### config.mk
export PLATFORM = asap7
export DESIGN_NAME = periph_bus_master
export DESIGN_NICKNAME = d
export VERILOG_FILES = /design/src/rtl/periph_bus_master_pkg.sv /design/src/rtl/bus_master_watchdog.sv /design/src/rtl/periph_bus_master.sv
export SDC_FILE = /design/constraint.sdc
export NUM_CORES = 1
export LEC_CHECK = 0
export ABC_CLOCK_PERIOD_IN_PS = 700
export BUFFER_PORTS_ARGS = -buffer_cell BUFx2_ASAP7_75t_R
export CAP_MARGIN = 20
export CORE_ASPECT_RATIO = 0.8
export CORE_MARGIN = 1.5
export CORE_UTILIZATION = 50
export CORNER = TC
export DETAILED_ROUTE_END_ITERATION = 12
export PLACE_DENSITY = 0.81
export SYNTH_ARGS = -nofsm -noshare
export SYNTH_HDL_FRONTEND = slang
export SYNTH_SLANG_ARGS = --single-unit
### constraint.sdc
# times in ps, capacitances in fF
create_clock -name clk -period 700 [get_ports clk]
set_input_delay 210 -clock clk [delete_from_list [all_inputs] [get_ports clk]]
set_output_delay 210 -clock clk [all_outputs]
set_load 1 [all_outputs]
### src/rtl/periph_bus_master_pkg.sv
// -----------------------------------------------------------------------------
// periph_bus_master_pkg
//   Shared definitions for the peripheral bus initiator: signal levels for the
//   chip-select/strobe/direction lines, the FSM state encoding, and a helper
//   that sizes the watchdog counter.
// -----------------------------------------------------------------------------
package periph_bus_master_pkg;

    // Signal levels on the peripheral bus.
    localparam logic ENABLE  = 1'b1;
    localparam logic DISABLE = 1'b0;
    localparam logic READ    = 1'b1;
    localparam logic WRITE   = 1'b0;

    localparam int WORD_DATA_W = 32;

    typedef enum logic [1:0] {
        BUS_ST_IDLE = 2'd0,
        BUS_ST_ADDR = 2'd1,
        BUS_ST_WAIT = 2'd2,
        BUS_ST_RESP = 2'd3
    } bus_st_e;

    // Width needed to count 0..timeout; never narrower than one bit so that
    // TIMEOUT = 0 (wait forever) still elaborates.
    function automatic int wdog_width(input int timeout);
        return (timeout < 1) ? 1 : $clog2(timeout + 1);
    endfunction

endpackage

### src/rtl/bus_master_watchdog.sv
// -----------------------------------------------------------------------------
// bus_master_watchdog
//   Counts the cycles a bus access has been outstanding and flags expiry once
//   the count reaches TIMEOUT. The counter saturates there. TIMEOUT = 0
//   disables expiry entirely.
// Ports
//   clk       in   system clock
//   rest      in   asynchronous, active-high reset
//   clear_i   in   force the count back to zero (takes priority over enable_i)
//   enable_i  in   count this cycle
//   expired_o out  count has reached TIMEOUT
// -----------------------------------------------------------------------------
module bus_master_watchdog
    import periph_bus_master_pkg::*;
#(
    parameter int TIMEOUT = 16
) (
    input  logic clk,
    input  logic rest,
    input  logic clear_i,
    input  logic enable_i,
    output logic expired_o
);

    localparam int                CNT_W = wdog_width(TIMEOUT);
    localparam logic [CNT_W-1:0]  LIMIT = CNT_W'(TIMEOUT);

    logic [CNT_W-1:0] count_q;
    logic [CNT_W-1:0] count_d;

    // NOTE: every signal assigned in always_comb gets a default first, so no
    // path leaves it unassigned and no latch is inferred.
    always_comb begin
        count_d = count_q;
        if (clear_i) begin
            count_d = '0;
        end else if (enable_i && (count_q != LIMIT)) begin
            count_d = count_q + 1'b1;
        end
    end

    // NOTE: sequential state uses non-blocking assignments so every register
    // samples pre-edge values, independent of statement order.
    always_ff @(posedge clk or posedge rest) begin
        if (rest) begin
            count_q <= '0;
        end else begin
            count_q <= count_d;
        end
    end

    assign expired_o = (TIMEOUT != 0) && (count_q == LIMIT);

endmodule

### src/rtl/periph_bus_master.sv
// -----------------------------------------------------------------------------
// periph_bus_master
//   Initiator side of the peripheral bus. Accepts one request at a time from
//   the core/DMA request port, decodes the chip select from the upper address
//   bits, drives one address-strobe cycle, waits for rdy under a watchdog and
//   returns read data / timeout status as a one-cycle response strobe.
//   All outputs are registered. FSM: IDLE -> ADDR -> (WAIT) -> RESP -> IDLE.
// Ports
//   clk, rest                    clock, asynchronous active-high reset
//   req_valid/req_ready          request handshake (ready only in IDLE)
//   req_rw/req_addr/req_wdata    direction, {slave index, register}, data
//   rsp_valid                    one-cycle response strobe, no backpressure
//   rsp_rdata/rsp_err            read data (0 on write/error), timeout flag;
//                                both hold their value after the strobe
//   bus_cs/bus_as/bus_rw         one-hot select, address strobe, direction
//   bus_addr/bus_wr_data         register address, write data (0 on reads)
//   bus_rdy/bus_rd_data          OR of all slaves' rdy / read data
// -----------------------------------------------------------------------------
module periph_bus_master
    import periph_bus_master_pkg::*;
#(
    parameter  int DATA_W  = WORD_DATA_W,
    parameter  int ADDR_W  = 3,
    parameter  int NUM_CS  = 4,
    parameter  int TIMEOUT = 16,
    localparam int CS_W    = $clog2(NUM_CS)
) (
    input  logic                   clk,
    input  logic                   rest,
    input  logic                   req_valid,
    output logic                   req_ready,
    input  logic                   req_rw,
    input  logic [CS_W+ADDR_W-1:0] req_addr,
    input  logic [DATA_W-1:0]      req_wdata,
    output logic                   rsp_valid,
    output logic [DATA_W-1:0]      rsp_rdata,
    output logic                   rsp_err,
    output logic [NUM_CS-1:0]      bus_cs,
    output logic                   bus_as,
    output logic                   bus_rw,
    output logic [ADDR_W-1:0]      bus_addr,
    output logic [DATA_W-1:0]      bus_wr_data,
    input  logic                   bus_rdy,
    input  logic [DATA_W-1:0]      bus_rd_data
);

    bus_st_e             state_q;
    logic                req_ready_q;
    logic                rsp_valid_q;
    logic [DATA_W-1:0]   rsp_rdata_q;
    logic                rsp_err_q;
    logic [NUM_CS-1:0]   bus_cs_q;
    logic                bus_as_q;
    logic                bus_rw_q;
    logic [ADDR_W-1:0]   bus_addr_q;
    logic [DATA_W-1:0]   bus_wr_data_q;

    logic                wdog_expired;
    logic [NUM_CS-1:0]   cs_onehot;

    // Chip-select decode of the slave index carried in the upper address bits.
    always_comb begin
        cs_onehot = {NUM_CS{DISABLE}};
        cs_onehot[req_addr[CS_W+ADDR_W-1:ADDR_W]] = ENABLE;
    end

    // The watchdog is cleared while idle and counts every ADDR/WAIT cycle, so
    // in the k-th WAIT cycle it holds k and expires in WAIT cycle TIMEOUT.
    bus_master_watchdog #(
        .TIMEOUT (TIMEOUT)
    ) u_watchdog (
        .clk       (clk),
        .rest      (rest),
        .clear_i   (state_q == BUS_ST_IDLE),
        .enable_i  ((state_q == BUS_ST_ADDR) || (state_q == BUS_ST_WAIT)),
        .expired_o (wdog_expired)
    );

    always_ff @(posedge clk or posedge rest) begin
        if (rest) begin
            state_q       <= BUS_ST_IDLE;
            req_ready_q   <= 1'b1;
            rsp_valid_q   <= 1'b0;
            rsp_rdata_q   <= '0;
            rsp_err_q     <= 1'b0;
            bus_cs_q      <= {NUM_CS{DISABLE}};
            bus_as_q      <= DISABLE;
            bus_rw_q      <= READ;
            bus_addr_q    <= '0;
            bus_wr_data_q <= '0;
        end else begin
            unique case (state_q)
                BUS_ST_IDLE: begin
                    // The bus registers double as the latched request.
                    if (req_valid && req_ready_q) begin
                        state_q       <= BUS_ST_ADDR;
                        req_ready_q   <= 1'b0;
                        bus_cs_q      <= cs_onehot;
                        bus_as_q      <= ENABLE;
                        bus_rw_q      <= req_rw;
                        bus_addr_q    <= req_addr[ADDR_W-1:0];
                        bus_wr_data_q <= (req_rw == WRITE) ? req_wdata : '0;
                    end
                end

                BUS_ST_ADDR, BUS_ST_WAIT: begin
                    bus_as_q <= DISABLE;
                    if (bus_rdy || ((state_q == BUS_ST_WAIT) && wdog_expired)) begin
                        state_q     <= BUS_ST_RESP;
                        rsp_valid_q <= 1'b1;
                        // rdy wins over a timeout on the same edge.
                        rsp_err_q   <= !bus_rdy;
                        rsp_rdata_q <= (bus_rdy && (bus_rw_q == READ)) ? bus_rd_data : '0;
                        bus_cs_q      <= {NUM_CS{DISABLE}};
                        bus_rw_q      <= READ;
                        bus_addr_q    <= '0;
                        bus_wr_data_q <= '0;
                    end else begin
                        state_q <= BUS_ST_WAIT;
                    end
                end

                BUS_ST_RESP: begin
                    state_q     <= BUS_ST_IDLE;
                    rsp_valid_q <= 1'b0;
                    req_ready_q <= 1'b1;
                end

                default: state_q <= BUS_ST_IDLE;
            endcase
        end
    end

    assign req_ready   = req_ready_q;
    assign rsp_valid   = rsp_valid_q;
    assign rsp_rdata   = rsp_rdata_q;
    assign rsp_err     = rsp_err_q;
    assign bus_cs      = bus_cs_q;
    assign bus_as      = bus_as_q;
    assign bus_rw      = bus_rw_q;
    assign bus_addr    = bus_addr_q;
    assign bus_wr_data = bus_wr_data_q;

endmodule

### asap7_excerpts/config.mk
# Some lines of asap7/config.mk
# A value set with ?= is a default, which the design's own settings replace.
export DONT_USE_CELLS          = *x1p*_ASAP7* *xp*_ASAP7*
export DONT_USE_CELLS          += SDF* ICG*
export IO_PLACER_H             ?= M4
export IO_PLACER_V             ?= M5
export MIN_ROUTING_LAYER       ?= M2
export MIN_CLK_ROUTING_LAYER   ?= M4
export MAX_ROUTING_LAYER       ?= M7
### asap7_excerpts/tech.lef
# Some lines of asap7/lef/asap7_tech_1x_201209.lef
LAYER M1
  TYPE ROUTING ;
  DIRECTION VERTICAL ;
  PITCH 0.036 ;
  WIDTH 0.018 ;
END M1
LAYER M2
  TYPE ROUTING ;
  DIRECTION HORIZONTAL ;
  WIDTH 0.018 ;
  PITCH 0.045 0.036 ;
END M2
LAYER M3
  TYPE ROUTING ;
  DIRECTION VERTICAL ;
  PITCH 0.036 ;
  WIDTH 0.018 ;
END M3
LAYER M4
  TYPE ROUTING ;
  DIRECTION HORIZONTAL ;
  PITCH 0.048 ;
  WIDTH 0.024 ;
END M4
LAYER M5
  TYPE ROUTING ;
  DIRECTION VERTICAL ;
  PITCH 0.048 ;
  WIDTH 0.024 ;
END M5
LAYER M6
  TYPE ROUTING ;
  DIRECTION HORIZONTAL ;
  PITCH 0.064 ;
  WIDTH 0.032 ;
END M6
LAYER M7
  TYPE ROUTING ;
  DIRECTION VERTICAL ;
  PITCH 0.064 ;
  WIDTH 0.032 ;
  TYPE ROUTING ;
  DIRECTION VERTICAL ;
END M7
# Some lines of asap7/lef/asap7sc7p5t_28_R_1x_220121a.lef
SITE asap7sc7p5t
  CLASS CORE ;
  SIZE 0.054 BY 0.270 ;
END asap7sc7p5t
### asap7_excerpts/setRC.tcl
# Some lines of asap7/setRC.tcl
# Resistance in kohm and capacitance in fF, per um of wire. Final timing uses extracted values instead.
set_layer_rc -layer M2 -resistance 4.62311E-02 -capacitance 1.84542E-01
set_layer_rc -layer M3 -resistance 3.63251E-02 -capacitance 1.53955E-01
set_layer_rc -layer M4 -resistance 2.03083E-02 -capacitance 1.89434E-01
set_layer_rc -layer M5 -resistance 1.93005E-02 -capacitance 1.71593E-01
set_layer_rc -layer M6 -resistance 1.18619E-02 -capacitance 1.76146E-01
set_layer_rc -layer M7 -resistance 1.25311E-02 -capacitance 1.47030E-01
set_wire_rc -signal -resistance 3.23151E-02 -capacitance 1.73323E-01
set_wire_rc -clock -resistance 5.13971E-02 -capacitance 1.44549E-01
### asap7_excerpts/cells.lib
/* Parts of the Liberty data used for synthesis and timing (excerpt, values as in the source). It
   holds, for a selection of cell families, the type with the most total area after synthesis (run
   1). It also covers part of the worst setup path after synthesis (run 1). Some of that path's arcs
   have their delay table, in full. Of an arc's conditions, only those that set its delay on the
   path are kept. All files have the units and conditions of the first. Other cells, attributes and
   tables are omitted. */
/* asap7/lib/NLDM/asap7sc7p5t_AO_RVT_TT_nldm_211120.lib.gz */
library (asap7sc7p5t_AO_RVT_TT_nldm_211120) {
  delay_model : table_lookup;
  capacitive_load_unit (1,ff);
  leakage_power_unit : "1pW";
  time_unit : "1ps";
  voltage_unit : "1V";
  nom_temperature : 25;
  nom_voltage : 0.7;
  operating_conditions (PVT_0P7V_25C) {
    process : 1;
    temperature : 25;
    voltage : 0.7;
  }
  lu_table_template (delay_template_7x7_x1) {
    variable_1 : input_net_transition;
    variable_2 : total_output_net_capacitance;
  }
  cell (AOI211x1_ASAP7_75t_R) {
    area : 0.17496;
    leakage_power () {
      value : 89.8689;
    }
    pin (Y) {
      direction : output;
      function : "(!A1 * !B * !C) + (!A2 * !B * !C)";
    }
    pin (A1) {
      direction : input;
      capacitance : 0.821352;
    }
    pin (A2) {
      direction : input;
      capacitance : 0.905058;
    }
    pin (B) {
      direction : input;
      capacitance : 0.880672;
    }
    pin (C) {
      direction : input;
      capacitance : 0.96419;
    }
  }
  cell (AOI21x1_ASAP7_75t_R) {
    area : 0.11664;
    pin (Y) {
      direction : output;
      function : "(!A1 * !B) + (!A2 * !B)";
      timing () {
        related_pin : "B";
        timing_sense : negative_unate;
        timing_type : combinational;
        when : "(A1 * !A2)";
        cell_rise (delay_template_7x7_x1) {
          index_1 ("5, 10, 20, 40, 80, 160, 320");
          index_2 ("0.36, 0.72, 1.44, 2.88, 5.76, 11.52, 23.04");
          values ( \
            "8.80199, 10.2761, 13.1697, 18.8431, 30.0584, 52.3643, 96.8933", \
            "10.3047, 11.7541, 14.7002, 20.4118, 31.6265, 53.9589, 98.4339", \
            "13.0771, 14.8806, 17.9231, 23.5692, 34.8207, 57.2122, 101.641", \
            "16.8376, 19.17, 23.2923, 30.0869, 41.5055, 63.7484, 108.211", \
            "21.7051, 24.8988, 30.3837, 39.5375, 54.1464, 77.5279, 121.396", \
            "28.1571, 32.4026, 39.7459, 52.1511, 71.3536, 102.296, 149.052", \
            "36.7224, 42.3474, 52.0501, 68.4358, 94.4841, 135.466, 197.9" \
          );
        }
      }
    }
    pin (A1) {
      direction : input;
      capacitance : 1.11252;
    }
    pin (A2) {
      direction : input;
      capacitance : 0.963289;
    }
    pin (B) {
      direction : input;
      capacitance : 1.13437;
    }
  }
}
/* asap7/lib/NLDM/asap7sc7p5t_INVBUF_RVT_TT_nldm_220122.lib.gz */
library (asap7sc7p5t_INVBUF_RVT_TT_nldm_211120) {
  lu_table_template (delay_template_7x7_x1) {
    variable_1 : input_net_transition;
    variable_2 : total_output_net_capacitance;
  }
  cell (BUFx12f_ASAP7_75t_R) {
    area : 0.26244;
    pin (Y) {
      direction : output;
      function : "A";
      timing () {
        related_pin : "A";
        timing_sense : positive_unate;
        timing_type : combinational;
        cell_fall (delay_template_7x7_x1) {
          index_1 ("5, 10, 20, 40, 80, 160, 320");
          index_2 ("5.76, 11.52, 23.04, 46.08, 92.16, 184.32, 368.64");
          values ( \
            "16.2531, 18.6136, 22.5512, 29.5339, 42.7988, 68.9533, 121.104", \
            "18.1214, 20.4883, 24.4453, 31.4325, 44.7167, 70.8636, 122.995", \
            "21.6225, 23.9807, 27.9103, 34.9016, 48.1752, 74.3416, 126.496", \
            "27.5888, 30.0249, 34.0631, 41.1239, 54.4568, 80.5981, 132.747", \
            "35.7581, 38.3931, 42.6129, 49.87, 63.2443, 89.4197, 141.538", \
            "46.9161, 49.8208, 54.4359, 61.9201, 75.4442, 101.596, 153.748", \
            "62.2664, 65.6266, 70.7808, 78.7848, 92.6449, 118.666, 170.649" \
          );
        }
      }
    }
    pin (A) {
      direction : input;
      capacitance : 2.34288;
    }
  }
  cell (INVx1_ASAP7_75t_R) {
    area : 0.04374;
    leakage_power () {
      value : 51.1588;
    }
    pin (Y) {
      direction : output;
      function : "!A";
    }
    pin (A) {
      direction : input;
      capacitance : 0.619928;
    }
  }
}
/* asap7/lib/NLDM/asap7sc7p5t_OA_RVT_TT_nldm_211120.lib.gz */
library (asap7sc7p5t_OA_RVT_TT_nldm_211120) {
  cell (OA211x2_ASAP7_75t_R) {
    area : 0.11664;
    leakage_power () {
      value : 158.446;
    }
    pin (Y) {
      direction : output;
      function : "(A1 * B * C) + (A2 * B * C)";
    }
    pin (A1) {
      direction : input;
      capacitance : 0.488092;
    }
    pin (A2) {
      direction : input;
      capacitance : 0.516908;
    }
    pin (B) {
      direction : input;
      capacitance : 0.393812;
    }
    pin (C) {
      direction : input;
      capacitance : 0.404454;
    }
  }
}
/* asap7/lib/NLDM/asap7sc7p5t_SEQ_RVT_TT_nldm_220123.lib */
library (asap7sc7p5t_SEQ_RVT_TT_nldm_220123) {
  cell (DFFASRHQNx1_ASAP7_75t_R) {
    area : 0.37908;
    leakage_power () {
      value : 288.555;
    }
    pin (QN) {
      direction : output;
      function : "IQN";
    }
    pin (CLK) {
      direction : input;
      capacitance : 0.462899;
    }
    pin (D) {
      direction : input;
      capacitance : 0.561679;
    }
    pin (RESETN) {
      direction : input;
      capacitance : 0.73979;
    }
    pin (SETN) {
      direction : input;
      capacitance : 1.07945;
    }
    ff (IQN,IQNN) {
      clear : "!SETN";
      clocked_on : "CLK";
      next_state : "!D";
      preset : "!RESETN";
    }
  }
}
/* asap7/lib/NLDM/asap7sc7p5t_SIMPLE_RVT_TT_nldm_211120.lib.gz */
library (asap7sc7p5t_SIMPLE_RVT_TT_nldm_211120) {
  cell (AND3x1_ASAP7_75t_R) {
    area : 0.08748;
    leakage_power () {
      value : 100.76;
    }
    pin (Y) {
      direction : output;
      function : "(A * B * C)";
    }
    pin (A) {
      direction : input;
      capacitance : 0.589755;
    }
    pin (B) {
      direction : input;
      capacitance : 0.553015;
    }
    pin (C) {
      direction : input;
      capacitance : 0.55229;
    }
  }
}
Use of the excerpt's cells after synthesis (run 1)
{"lib_cell": "DFFASRHQNx1", "count": 83, "total_area_um2": 31.464}
{"lib_cell": "AOI211x1", "count": 38, "total_area_um2": 6.648}
{"lib_cell": "INVx1", "count": 87, "total_area_um2": 3.805}
{"lib_cell": "OA211x2", "count": 32, "total_area_um2": 3.732}
{"lib_cell": "AND3x1", "count": 38, "total_area_um2": 3.324}
{"lib_cell": "BUFx12f", "count": 1, "total_area_um2": 0.262}
{"lib_cell": "AOI21x1", "count": 2, "total_area_um2": 0.233}
{"lib_cell": "types not in the excerpt (22)", "count": 180, "total_area_um2": 16.373}
{"lib_cell": "total", "count": 461, "total_area_um2": 65.843}

Cell delays on the worst setup path before layout (run 1)
Ideal clock, no wire load.
{"block": "synth_path_start", "path_kind": "input -> register", "port_arrival_ps": 210.0}
{"lib_cell": "BUFx2", "pins": "A->Y", "edge_in_out": "fall->fall", "input_transition_ps": 0.0, "fanout": 9, "load_fF": 5.05, "arc_delay_ps": 23.8, "out_arrival_ps": 233.8}
{"lib_cell": "AO32x1", "pins": "B2->Y", "edge_in_out": "fall->fall", "input_transition_ps": 21.3, "fanout": 2, "load_fF": 2.34, "arc_delay_ps": 40.7, "out_arrival_ps": 274.5}
{"lib_cell": "AOI21x1", "pins": "B->Y", "edge_in_out": "fall->rise", "input_transition_ps": 22.3, "fanout": 4, "load_fF": 2.38, "arc_delay_ps": 22.3, "out_arrival_ps": 296.8}
{"lib_cell": "INVx2", "pins": "A->Y", "edge_in_out": "rise->fall", "input_transition_ps": 29.6, "fanout": 2, "load_fF": 1.74, "arc_delay_ps": 11.9, "out_arrival_ps": 308.7}
{"lib_cell": "BUFx6f", "pins": "A->Y", "edge_in_out": "fall->fall", "input_transition_ps": 12.6, "fanout": 10, "load_fF": 7.92, "arc_delay_ps": 22.3, "out_arrival_ps": 331.0}
{"lib_cell": "BUFx12f", "pins": "A->Y", "edge_in_out": "fall->fall", "input_transition_ps": 13.7, "fanout": 10, "load_fF": 6.06, "arc_delay_ps": 19.5, "out_arrival_ps": 350.5}
{"lib_cell": "AOI21x1", "pins": "A1->Y", "edge_in_out": "fall->rise", "input_transition_ps": 8.8, "fanout": 1, "load_fF": 0.56, "arc_delay_ps": 10.0, "out_arrival_ps": 360.5}
{"block": "synth_path_end", "arrival_time_ps": 360.5, "t_required_ps": 673.1, "setup_slack_ps": 312.5}

==> metrics.md, run 1 <==
| Metric | Value |
|---|---|
| Wl on M2 | `between 500 and 600 um` |
| Cell Pwr Density | `between 9000 and 10000 nW/um^2` |
| Setup Fix Bufs, Post-CTS | `0` |
| Post-CTS Resized | `0` |
| Fmax | `approximately 2300 MHz` |
| Hold_sp | `req_ready` |
| Count of pins over their slew limit | `0` |
| Static leakage | `~0.056 uW` |
| 1st-pass router iterations | `4` |
| Core area | `128 um^2` |
| Status | `finished clean` |
| FF-to-FF Start | `state_q[1]` |
| Syn avg cell area | `0.143 um^2` |
| FF-to-FF path depth | `3` |
| First-pass GRT wire length | `between 2000 and 2500 um` |
| M3 Usage GRT | `0.170` |
| Max Buffers Root-to-Sink | `2` |
| Worst vdd ir | `2.16 mV` |
| Post-synth cell types | `29` |
| RSZ-0062 raised after global routing | `false` |
| Grt M4 use | `0.0316` |
| Crit path time final | `around 440 ps` |
| Slew margin rel. | `0.189` |
| Async SR Flop Fraction | `1.00` |
| # hold bufs at CTS | `0` |
| Reg2reg end | `rsp_valid` |
| Worst path cell trace | `BUFx2 > NAND2x1 > BUFx3 > OAI21x1 > AO21x1` |
| M3 WL | `around 740 um` |
| WHS Endpoint | `req_ready` |
| Chip Height | `between 10 and 15 um` |
| Synth Instances | `around 460` |
| Synth warn | `1` |
| Max cap viols | `0` |
| Post-Route Utilization | `0.635` |
| Pin count of the biggest net entering global routing | `about 50` |
| Vias in the first global route | `around 4700` |
| CTS clk-pin slew, worst paths | `25 ps` |
| Fin crit share | `0.630` |
| GR Util M2 | `0.191` |
| Fillers | `a little over 700` |
| Worst stage delay on the critical path | `approximately 90 ps` |
| Initial Util | `0.515` |
| TritonCTS buffer count | `9` |
| Hold Crit Class | `flop to flop` |
| Area delta synth->final | `23.3%` |
| Die Area | `210 um^2` |
| Required time of the critical path | `between 700 and 800 ps` |
| Post-Synthesis Cell Area | `around 66 um^2` |
| Synthesis-stage register bit count | `between 80 and 90` |
| Initial DRC Count | `160` |
| Post-route DRC | `0` |
| Diodes inserted | `0` |
| Peak fanout along the critical path | `36` |
| # setup viols final | `0` |
| Post-DR vias/cell | `between 6 and 7` |
| Post-synthesis sequential area ratio | `0.478` |
| Worst-Margin Slew | `around 260 ps` |
| GRT overflow | `0` |
| DR WL/cell | `2.04 um` |
| Root buffer cell | `BUFx4` |
| Share of layout cells above drive strength 1 | `0.398` |
| Final Wtd Congestion | `about 0.56` |
| WL M4 | `about 170 um` |
| Critical Path Sink Type | `flop` |
| Die Span X | `about 16 um` |
| Top_reg_cell synth | `DFFASRHQNx1` |
| Total Routed Length | `~1500 um` |
| WHS Path Cells | `1` |
| Worst skew pair latency | `66 ps` |
| Port Buf Inserts | `about 150` |
| I/O pin count | `150` |
| DR vias | `around 5200` |
| # H-tree levels | `3` |
| GRT Overall Usage | `0.0879` |
| Final TNS setup | `0 ps` |
| CP startpoint kind | `input pin` |
| Critical-path top delay cell | `OAI21x1` |
| Reg2reg setup slack | `between 200 and 300 ps` |
| Row cnt | `37` |
| CP arrival | `between 400 and 500 ps` |
| Nets | `about 740` |
| Final hold violations | `0` |
| DP HPWL | `between 1000 and 1500 um` |
| Worst setup path class | `input pin to flop` |
| CTS tree | `done` |
| Clock skew | `4.89 ps` |
| Sink Count | `83` |
| Gr busiest metal | `M2` |
| Antenna Violating Nets Remaining | `0` |
-- metrics by stage --
stage	cell area [um^2]	setup slack [ps]	hold slack, ps	instances	total power [uW]
after floorplan	69.4	171	58.5	543	566
after CTS	81.2	272	60.3	747	739
final	81.2	259	59.9	747	736
after global routing	81.2	251	62.1	747	767
after detailed placement	79.4	206	61.1	731	651
after global placement	79.4	209	60.6	731	644
-- area by class of cell --
cell class              count  area (um^2)  area share
flip-flops and latches     83         31.5       0.388
repair buffers            155         11.4       0.140
inverters                  88         3.88      0.0478
clock inverters             4        0.379     0.00467
tie cells                  83         3.63      0.0447
clock buffers              12         1.40      0.0172
well taps                  74         2.16      0.0266
multi-input cells         248         26.9       0.331
-- worst max-delay path, delay by kind of cell --
kind,cells,cell delay (ps)
buffers and inverters,2,100
AND/OR/NAND/NOR,1,33
AO/OA/AOI/OAI,2,140
-- cell usage in the layout (no fill, tap or decap) --
master | synthesis | routed
INVx4 | 0 | 3
OA211x2 | 32 | 32
TIEHIx1 | 1 | 83
XNOR2x2 | 1 | 1
BUFx3 | 0 | 6
AOI211x1 | 38 | 38
INVx6 | 0 | 1
AO21x1 | 54 | 54
AO32x2 | 0 | 1
NOR2x1 | 3 | 3
AOI21x1 | 2 | 2
AOI22x1 | 1 | 1
AND3x1 | 38 | 38
OR4x1 | 3 | 3
OAI21x1 | 1 | 1
AO22x1 | 3 | 3
INVx2 | 1 | 2
NAND2x1 | 6 | 6
AND2x2 | 37 | 37
AO21x2 | 18 | 18
BUFx10 | 0 | 2
AND5x1 | 1 | 1
BUFx4 | 0 | 9
INVx1 | 87 | 86
BUFx2 | 33 | 150
OR5x1 | 1 | 1
XOR2x2 | 1 | 1
OR3x1 | 2 | 2
MAJx2 | 1 | 1
DFFASRHQNx1 | 83 | 83
OA21x2 | 4 | 4
-- state kept, by name, summed over array words and instances (netlist names) --
register	count
bus_rw	1
req_ready	1
bus_addr	3
bus_cs	4
u_watchdog.count_q	5
rsp_valid	1
bus_as	1
state_q	2
rsp_rdata	32
rsp_err	1
bus_wr_data	32
-- layer usage --
metal,up-vias,share of wire
M1,1870,-
M3,430,0.49
M6,0,0
M5,0,0.071
M4,130,0.11
M7,-,0
M2,2734,0.33
-- synthesized netlist by cell type, types with 2 or more instances --
| cell | n | share of area |
|---|---|---|
| OR4x1 | 3 | 0.0047 |
| OA21x2 | 4 | 0.0062 |
| NOR2x1 | 3 | 0.0040 |
| AND3x1 | 38 | 0.050 |
| BUFx6f | 4 | 0.0089 |
| BUFx2 | 33 | 0.037 |
| BUFx4f | 3 | 0.0053 |
| AND2x2 | 37 | 0.049 |
| NAND2x1 | 6 | 0.0080 |
| DFFASRHQNx1 | 83 | 0.48 |
| AOI211x1 | 38 | 0.10 |
| AO21x1 | 54 | 0.072 |
| AO22x1 | 3 | 0.0060 |
| AO21x2 | 18 | 0.028 |
| OR3x1 | 2 | 0.0027 |
| AOI21x1 | 2 | 0.0035 |
| OA211x2 | 32 | 0.057 |
| INVx1 | 87 | 0.058 |
-- report_power, final --
part | switching (uW) | internal, uW | leakage (uW) | total (uW)
clock network | 51.4 | 39.5 | 0.00222 | 90.9
logic | 198 | 183 | 0.0410 | 382
registers | 41.9 | 221 | 0.0128 | 263
-- logic make-up after synthesis --
family / share of synthesized area
and+or+nand+nor: 0.122
buffers and inverters: 0.113
DFF: 0.478
adders and majority gates: 0.00199
other: 0.000664
AOI/OAI and AO/OA: 0.279
xor gates and xnor gates: 0.00487
-- worst max-delay path by stage --
stage	to	start	slack [ps]	cells past startpoint
2_1_floorplan	bus_rw	rest	171	1
3_3_place_gp	rsp_rdata[8]	bus_rdy	209	5
3_5_place_dp	rsp_rdata[19]	bus_rdy	206	5
4_1_cts	rsp_rdata[30]	bus_rdy	272	5
5_1_grt	rsp_rdata[16]	bus_rdy	251	5
6_report	rsp_rdata[14]	bus_rdy	259	5
(Power assumes the default switching activity.)
==> run 2: changes to the inputs <==
ABC_AREA = 1   (was unset)
ABC_CLOCK_PERIOD_IN_PS = 390   (was 700)
CORE_UTILIZATION = 48   (was 50)
clock period = 390 ps   (was 700 ps; I/O delays follow)
==> metrics.md, run 2 <==
| Metric | Value |
|---|---|
| Post-synth cell types | `22 (-24%)` |
| Worst path cell trace | `NOR2x1 > INVx1 > AO21x2 > BUFx6f > NOR2x1 > AOI21x1 > NOR2x1` |
| Peak fanout along the critical path | `24 (-33%)` |
| DP HPWL | `1130 um (+3.6%)` |
| Switching pwr | `644 uW (+120%)` |
| Area leader, netlist | `DFFASRHQNx1` |
| Clock skew | `4.68 ps (-0.208 ps)` |
| Max cap viols | `0 (unchanged)` |
| Static leakage | `0.0517 uW (-7.7%)` |
| Die Area | `219 um^2 (+4.1%)` |
| Top_reg_cell synth | `DFFASRHQNx1` |
| Synth area leaders | `DFFASRHQNx1 (47%), AOI21x1 (14%), NOR2x1 (9.6%)` |
| Chip Height | `13.5 um (+2.0%)` |
| Total Routed Length | `1470 um (-3.5%)` |
| TritonCTS buffer count | `9 (unchanged)` |
| First-pass GRT wire length | `2350 um (-2.5%)` |
| Pin count of the biggest net entering global routing | `50 (-2.0%)` |
| Cell Pwr Density | `17600 nW/um^2 (+94%)` |
| Fmax | `3150 MHz` |
| Syn avg cell area | `0.134 um^2 (-6.5%)` |
| Core area | `135 um^2 (+5.3%)` |
| Setup Fix Bufs, Post-CTS | `0 (unchanged)` |
| Worst stage delay on the critical path | `80 ps (-11 ps)` |
| Required time of the critical path | `439 ps (-319 ps)` |
| WP buf/inv | `2 (unchanged)` |
| Initial DRC Count | `181 (+13%)` |
| RSZ-0062 raised after global routing | `false` |
| Fin crit share | `0.814` |
| Post-synthesis sequential area ratio | `0.473 (-0.00471)` |
| Clk pwr share | `0.107 (-0.017)` |
| # hold bufs at CTS | `0 (unchanged)` |
| Antenna Violating Nets Remaining | `0 (unchanged)` |
| Crit path time final | `317 ps` |
| Post-route DRC | `0 (unchanged)` |
| Port Buf Inserts | `149 (unchanged)` |
| Sw Share | `0.442 (+0.0463)` |
| GRT Overall Usage | `0.0832 (-0.00471)` |
| Vias in the first global route | `4690 (-0.99%)` |
| DR WL/cell | `1.85 um (-9.7%)` |
| Diodes inserted | `0 (unchanged)` |
| Critical-path top delay cell | `DFFASRHQNx1` |
| Synthesis-stage register bit count | `83 (unchanged)` |
| Worst skew pair latency | `66 ps (about the same)` |
| Cell mode on critical path | `NOR2x1` |
| Final Wtd Congestion | `0.581 (+3.2%)` |
| Slew margin rel. | `0.555 (+0.366)` |
| Post-Synthesis Cell Area | `66.5 um^2 (+1.0%)` |
| CTS tree | `done` |
| Comb pwr share | `0.562 (+0.043)` |
| Nets | `791 (+6.6%)` |
| Sequential share of power | `0.331 (-0.027)` |
| # setup viols final | `0 (unchanged)` |
| Post-CTS Resized | `0 (unchanged)` |
| Top-count cell post-synth | `INVx1` |
| Tot Pwr | `1460 uW (+98%)` |
| Max Buffers Root-to-Sink | `2 (unchanged)` |
| Cell Int Power | `812 uW (+83%)` |
| Status | `finished clean` |
| Post-DR vias/cell | `6.30 (-8.9%)` |
| Worst-Margin Slew | `142 ps (-117 ps)` |
| Async SR Flop Fraction | `1.00 (unchanged)` |
| CTS clk-pin slew, worst paths | `25 ps (about the same)` |
| Count of pins over their slew limit | `0 (unchanged)` |
| Initial Util | `0.494 (-0.0211)` |
| Final hold violations | `0 (unchanged)` |
| CP arrival | `366 ps (-133 ps)` |
| I/O pin count | `150 (unchanged)` |
| Row cnt | `38 (+2.7%)` |
| GRT overflow | `0 (unchanged)` |
| Commonest non-fill, non-tap cell in the layout | `BUFx2` |
| Synth warn | `1 (unchanged)` |
| Die Span X | `16.2 um (+2.1%)` |
| # H-tree levels | `3 (unchanged)` |
| Worst setup path class | `flop to flop` |
| Area delta synth->final | `24.2%` |
| Root buffer cell | `BUFx4` |
| Commonest non-fill, non-tap cells in the layout | `BUFx2 (149), INVx1 (120), DFFASRHQNx1 (83), TIEHIx1 (83), AOI21x1 (78)` |
| DR vias | `5026 (-2.7%)` |
| Hold Crit Class | `flop to flop` |
| Synth top area share | `0.473 (-0.00471)` |
| Synth Instances | `498 (+8.0%)` |
| Worst vdd ir | `4.51 mV (+110%)` |
| Final TNS setup | `0 ps (unchanged)` |
| Synth cell count leaders | `INVx1 (121), DFFASRHQNx1 (83), AOI21x1 (78)` |
| Share of layout cells above drive strength 1 | `0.260 (-0.138)` |
| Delay-heaviest family, CP | `flip-flops` |
| 1st-pass router iterations | `4 (unchanged)` |
| Critical Path Sink Type | `flop` |
| Sink Count | `83 (unchanged)` |
| CP startpoint kind | `flop` |
-- run 2: cell count changes after synthesis, sizes merged, moves of 33 or more --
| cell | change |
|---|---|
| AOI21 | +76 |
| NOR2 | +71 |
| AOI211 | -38 |
| AND2 | -36 |
| AO21 | -35 |
| INV | +34 |
| AND3 | -33 |
-- run 2: cells by family (layout without fill, tap and decap cells) --
family	after synthesis	after routing	synth area share
AO/OA/AOI/OAI	128	128	0.208
flip-flops	83	83	0.473
AND/OR/NAND/NOR	129	129	0.182
buffers and inverters	157	299	0.136
other	1	83	0.000658
-- run 2: metrics by stage --
stage / utilization / instances / setup slack, ps / cell area (um^2) / hold slack (ps)
after floorplan: - / 580 / 113 / 70.1 / 54.8
after global placement: 0.601 / 782 / 84.1 / 80.9 / 57.3
after detailed placement: 0.601 / 782 / 77.5 / 80.9 / 56.7
after CTS: 0.613 / 798 / 76.4 / 82.6 / 56.6
after global routing: 0.613 / 798 / 63.9 / 82.6 / 57.8
final: 0.613 / 798 / 72.6 / 82.6 / 56.0
-- run 2: metal layers --
layer | global-route usage | vias up | routed length (um)
M4 | 0.0366 | 105 | 174
M1 | - | 1895 | -
M6 | 0 | 0 | 0
M7 | 0 | - | 0
M5 | 0.0353 | 2 | 104
M2 | 0.177 | 2673 | 500
M3 | 0.161 | 351 | 694
-- run 2: worst paths after layout --
path	start	end	slack [ps]	cells past startpoint
max in group asynchronous	rest	rsp_rdata[9]	210	3
max	state_q[0]	bus_wr_data[21]	73	7
min in group asynchronous	rest	bus_addr[0]	76	2
min reg2reg	bus_addr[1]	bus_addr[1]	56	1
max reg2reg	state_q[0]	bus_wr_data[21]	73	7
min	bus_addr[1]	bus_addr[1]	56	1
-- run 2: final cells by class --
type                       instances  area, um^2
fill                             746        52.0
sequential                        83        31.5
multi-input combinational        257        26.0
timing repair buffer             161        12.3
inverter                         122        5.38
tie                               83        3.63
tap                               76        2.22
clock buffer                      10        1.09
clock inverter                     6       0.598
-- run 2: power by group through the flow --
stage	clock network (uW)	logic (uW)	registers, uW
5_1_grt	166	868	488
2_1_floorplan	0	666	481
4_1_cts	158	825	483
3_3_place_gp	0	809	488
3_5_place_dp	0	823	490
6_report	156	819	482
==> run 3: changes to the inputs <==
ABC_CLOCK_PERIOD_IN_PS = 280   (was 390)
clock period = 280 ps   (was 390 ps; I/O delays follow)
==> metrics.md, run 3 (synthesis results as in run 2) <==
| Metric | Value |
|---|---|
| Vias in the first global route | `4753 (+1.3%)` |
| Switching pwr | `896 uW (+39%)` |
| Final Wtd Congestion | `0.585 (+0.53%)` |
| DP HPWL | `1150 um (+1.9%)` |
| Peak fanout along the critical path | `32 (+33%)` |
| M3 WL | `715 um (+3.0%)` |
| Cell Pwr Density | `24700 nW/um^2 (+40%)` |
| Core area | `135 um^2 (unchanged)` |
| Fillers | `735 (-1.5%)` |
| Post-DR vias/cell | `6.26 (-0.53%)` |
| FF-to-FF Start | `state_q[0]` |
| Required time of the critical path | `327 ps (-112 ps)` |
| DR WL/cell | `1.84 um (-0.16%)` |
| Worst skew pair latency | `65 ps (about the same)` |
| Area delta synth->final | `26.1%` |
| TritonCTS buffer count | `9 (unchanged)` |
| CP arrival | `320 ps (-46 ps)` |
| Commonest non-fill, non-tap cell in the layout | `BUFx2` |
| CP startpoint kind | `flop` |
| Comb pwr share | `0.574 (+0.012)` |
| WL M4 | `185 um (+6.3%)` |
| Crit path time final | `273 ps (-44.0 ps)` |
| Critical Path Sink Type | `flop` |
| Die Span X | `16.2 um (unchanged)` |
| RSZ-0062 raised after global routing | `false` |
| FF-to-FF path depth | `7 (unchanged)` |
| Worst-Margin Slew | `100 ps (-42.3 ps)` |
| Launch point of the critical path | `state_q[0]` |
| Die Area | `219 um^2 (unchanged)` |
| # H-tree levels | `3 (unchanged)` |
| Port Buf Inserts | `149 (unchanged)` |
| Fmax | `3660 MHz (+16%)` |
| DR vias | `5062 (+0.72%)` |
| Pin count of the biggest net entering global routing | `40 (-20%)` |
| Wl on M2 | `502 um (+0.40%)` |
| Reg2reg end | `rsp_rdata[7]` |
| Sequential share of power | `0.320 (-0.011)` |
| Hold Crit Class | `input pin to async pin` |
| Slew margin rel. | `0.688 (+0.132)` |
| Final TNS setup | `0 ps (unchanged)` |
| Root buffer cell | `BUFx4` |
| I/O pin count | `150 (unchanged)` |
| Clk pwr share | `0.106 (about the same)` |
| Diodes inserted | `0 (unchanged)` |
| Cell Int Power | `1180 uW (+45%)` |
| Row cnt | `38 (unchanged)` |
| 1st-pass router iterations | `2 (-2)` |
| Nets | `801 (+1.3%)` |
| Fin crit share | `0.977 (+0.163)` |
| Commonest non-fill, non-tap cells in the layout | `BUFx2 (149), INVx1 (120), DFFASRHQNx1 (83), TIEHIx1 (83), AOI21x1 (78)` |
| Crit path capture | `rsp_rdata[7]` |
| CTS clk-pin slew, worst paths | `25 ps (about the same)` |
| Count of pins over their slew limit | `0 (unchanged)` |
| Static leakage | `0.0538 uW (+4.2%)` |
| Post-route DRC | `0 (unchanged)` |
| First-pass GRT wire length | `2350 um (+0.13%)` |
| Clock skew | `4.97 ps (+0.286 ps)` |
| Status | `finished clean` |
| Initial Util | `0.494 (unchanged)` |
| Antenna Violating Nets Remaining | `0 (unchanged)` |
| Max cap viols | `0 (unchanged)` |
| Total Routed Length | `1490 um (+1.1%)` |
| Chip Height | `13.5 um (unchanged)` |
| CTS tree | `done` |
| Reg2reg setup slack | `7 ps (-66 ps)` |
| GRT overflow | `0 (unchanged)` |
| Sink Count | `83 (unchanged)` |
| Worst setup path class | `flop to flop` |
| Placed cell area | `82.0 um^2 (+1.3%)` |
| Final hold violations | `0 (unchanged)` |
| Worst vdd ir | `6.68 mV (+48%)` |
| GRT Overall Usage | `0.0834 (+0.000260)` |
| Max Buffers Root-to-Sink | `2 (unchanged)` |
| # hold bufs at CTS | `0 (unchanged)` |
| # setup viols final | `0 (unchanged)` |
| Initial DRC Count | `140 (-23%)` |
| Sw Share | `0.432 (-0.0105)` |
| Share of layout cells above drive strength 1 | `0.270 (+0.0101)` |
| Final instance area | `83.9 um^2 (+1.5%)` |
| Area of the multi-input gates | `26.0 um^2 (unchanged)` |
| Storage cell area | `31.5 um^2 (unchanged)` |
## run 3: changes by cell type in the layout (fill, tap and decap cells not counted), moves of 2 or more
| cell | change |
|---|---|
| BUFx10 | +2 |
| BUFx6f | +6 |
| BUFx3 | +4 |
| INVx5 | -2 |
| INVx3 | +3 |
## run 3: how the worst min path moves through the flow
stage,cells after the start,start,to,slack (ps)
after global placement,1,u_watchdog.count_q[4],u_watchdog.count_q[4],57
after CTS,2,rest,u_watchdog.count_q[4],34
after detailed placement,1,rsp_valid,rsp_valid,57
after floorplan,1,rsp_valid,rsp_valid,55
after global routing,3,req_addr[0],bus_addr[0],33
final,2,rest,u_watchdog.count_q[4],34
## run 3: layer usage
layer / global-route usage / vias to the layer above / share of wire
M7: 0 / - / 0
M3: 0.163 / 360 / 0.48
M2: 0.182 / 2687 / 0.34
M5: 0.0317 / 0 / 0.058
M1: - / 1915 / -
M4: 0.0332 / 100 / 0.12
M6: 0 / 0 / 0
## run 3: final cells by class
type,instances,share of cell area
clock buffer,11,0.0158
clock inverter,5,0.00487
inverter,122,0.0642
multi-input combinational,257,0.309
sequential,83,0.375
tap,76,0.0264
tie,83,0.0433
timing repair buffer,171,0.161
## run 3: what timing repair did
item,in CTS,in global routing
endpoints found under the setup margin,0,17
gates resized for setup,0,0
endpoints found under the hold margin,0,0
setup buffers,0,2
## run 3: stage by stage
stage	worst slack [ps]	instances	power (uW)	hold WS (ps)	util
6_report	6.56	808	2080	33.6	0.623
5_1_grt	1.91	808	2160	33.0	0.623
4_1_cts	6.56	806	2080	34.2	0.622
3_5_place_dp	7.25	790	1860	57.2	0.609
3_3_place_gp	15.2	790	1840	57.1	0.609
2_1_floorplan	17.1	580	1600	54.8	-
## run 3: critical path, cell delays in order (launching register included)
cell and delay [ps]:
DFFASRHQNx1 73, BUFx3 29, NAND2x2 17, INVx3 12, NOR2x2 21, BUFx6f 34, AND4x1 38, AO21x1 19
## run 3: power by group through the flow
stage          sequential [uW]  clock, uW  combinational [uW]
6_report                   663        220                1190
5_1_grt                    671        234                1260
4_1_cts                    666        224                1190
3_5_place_dp               678          0                1190
3_3_place_gp               675          0                1170
2_1_floorplan              671          0                 928
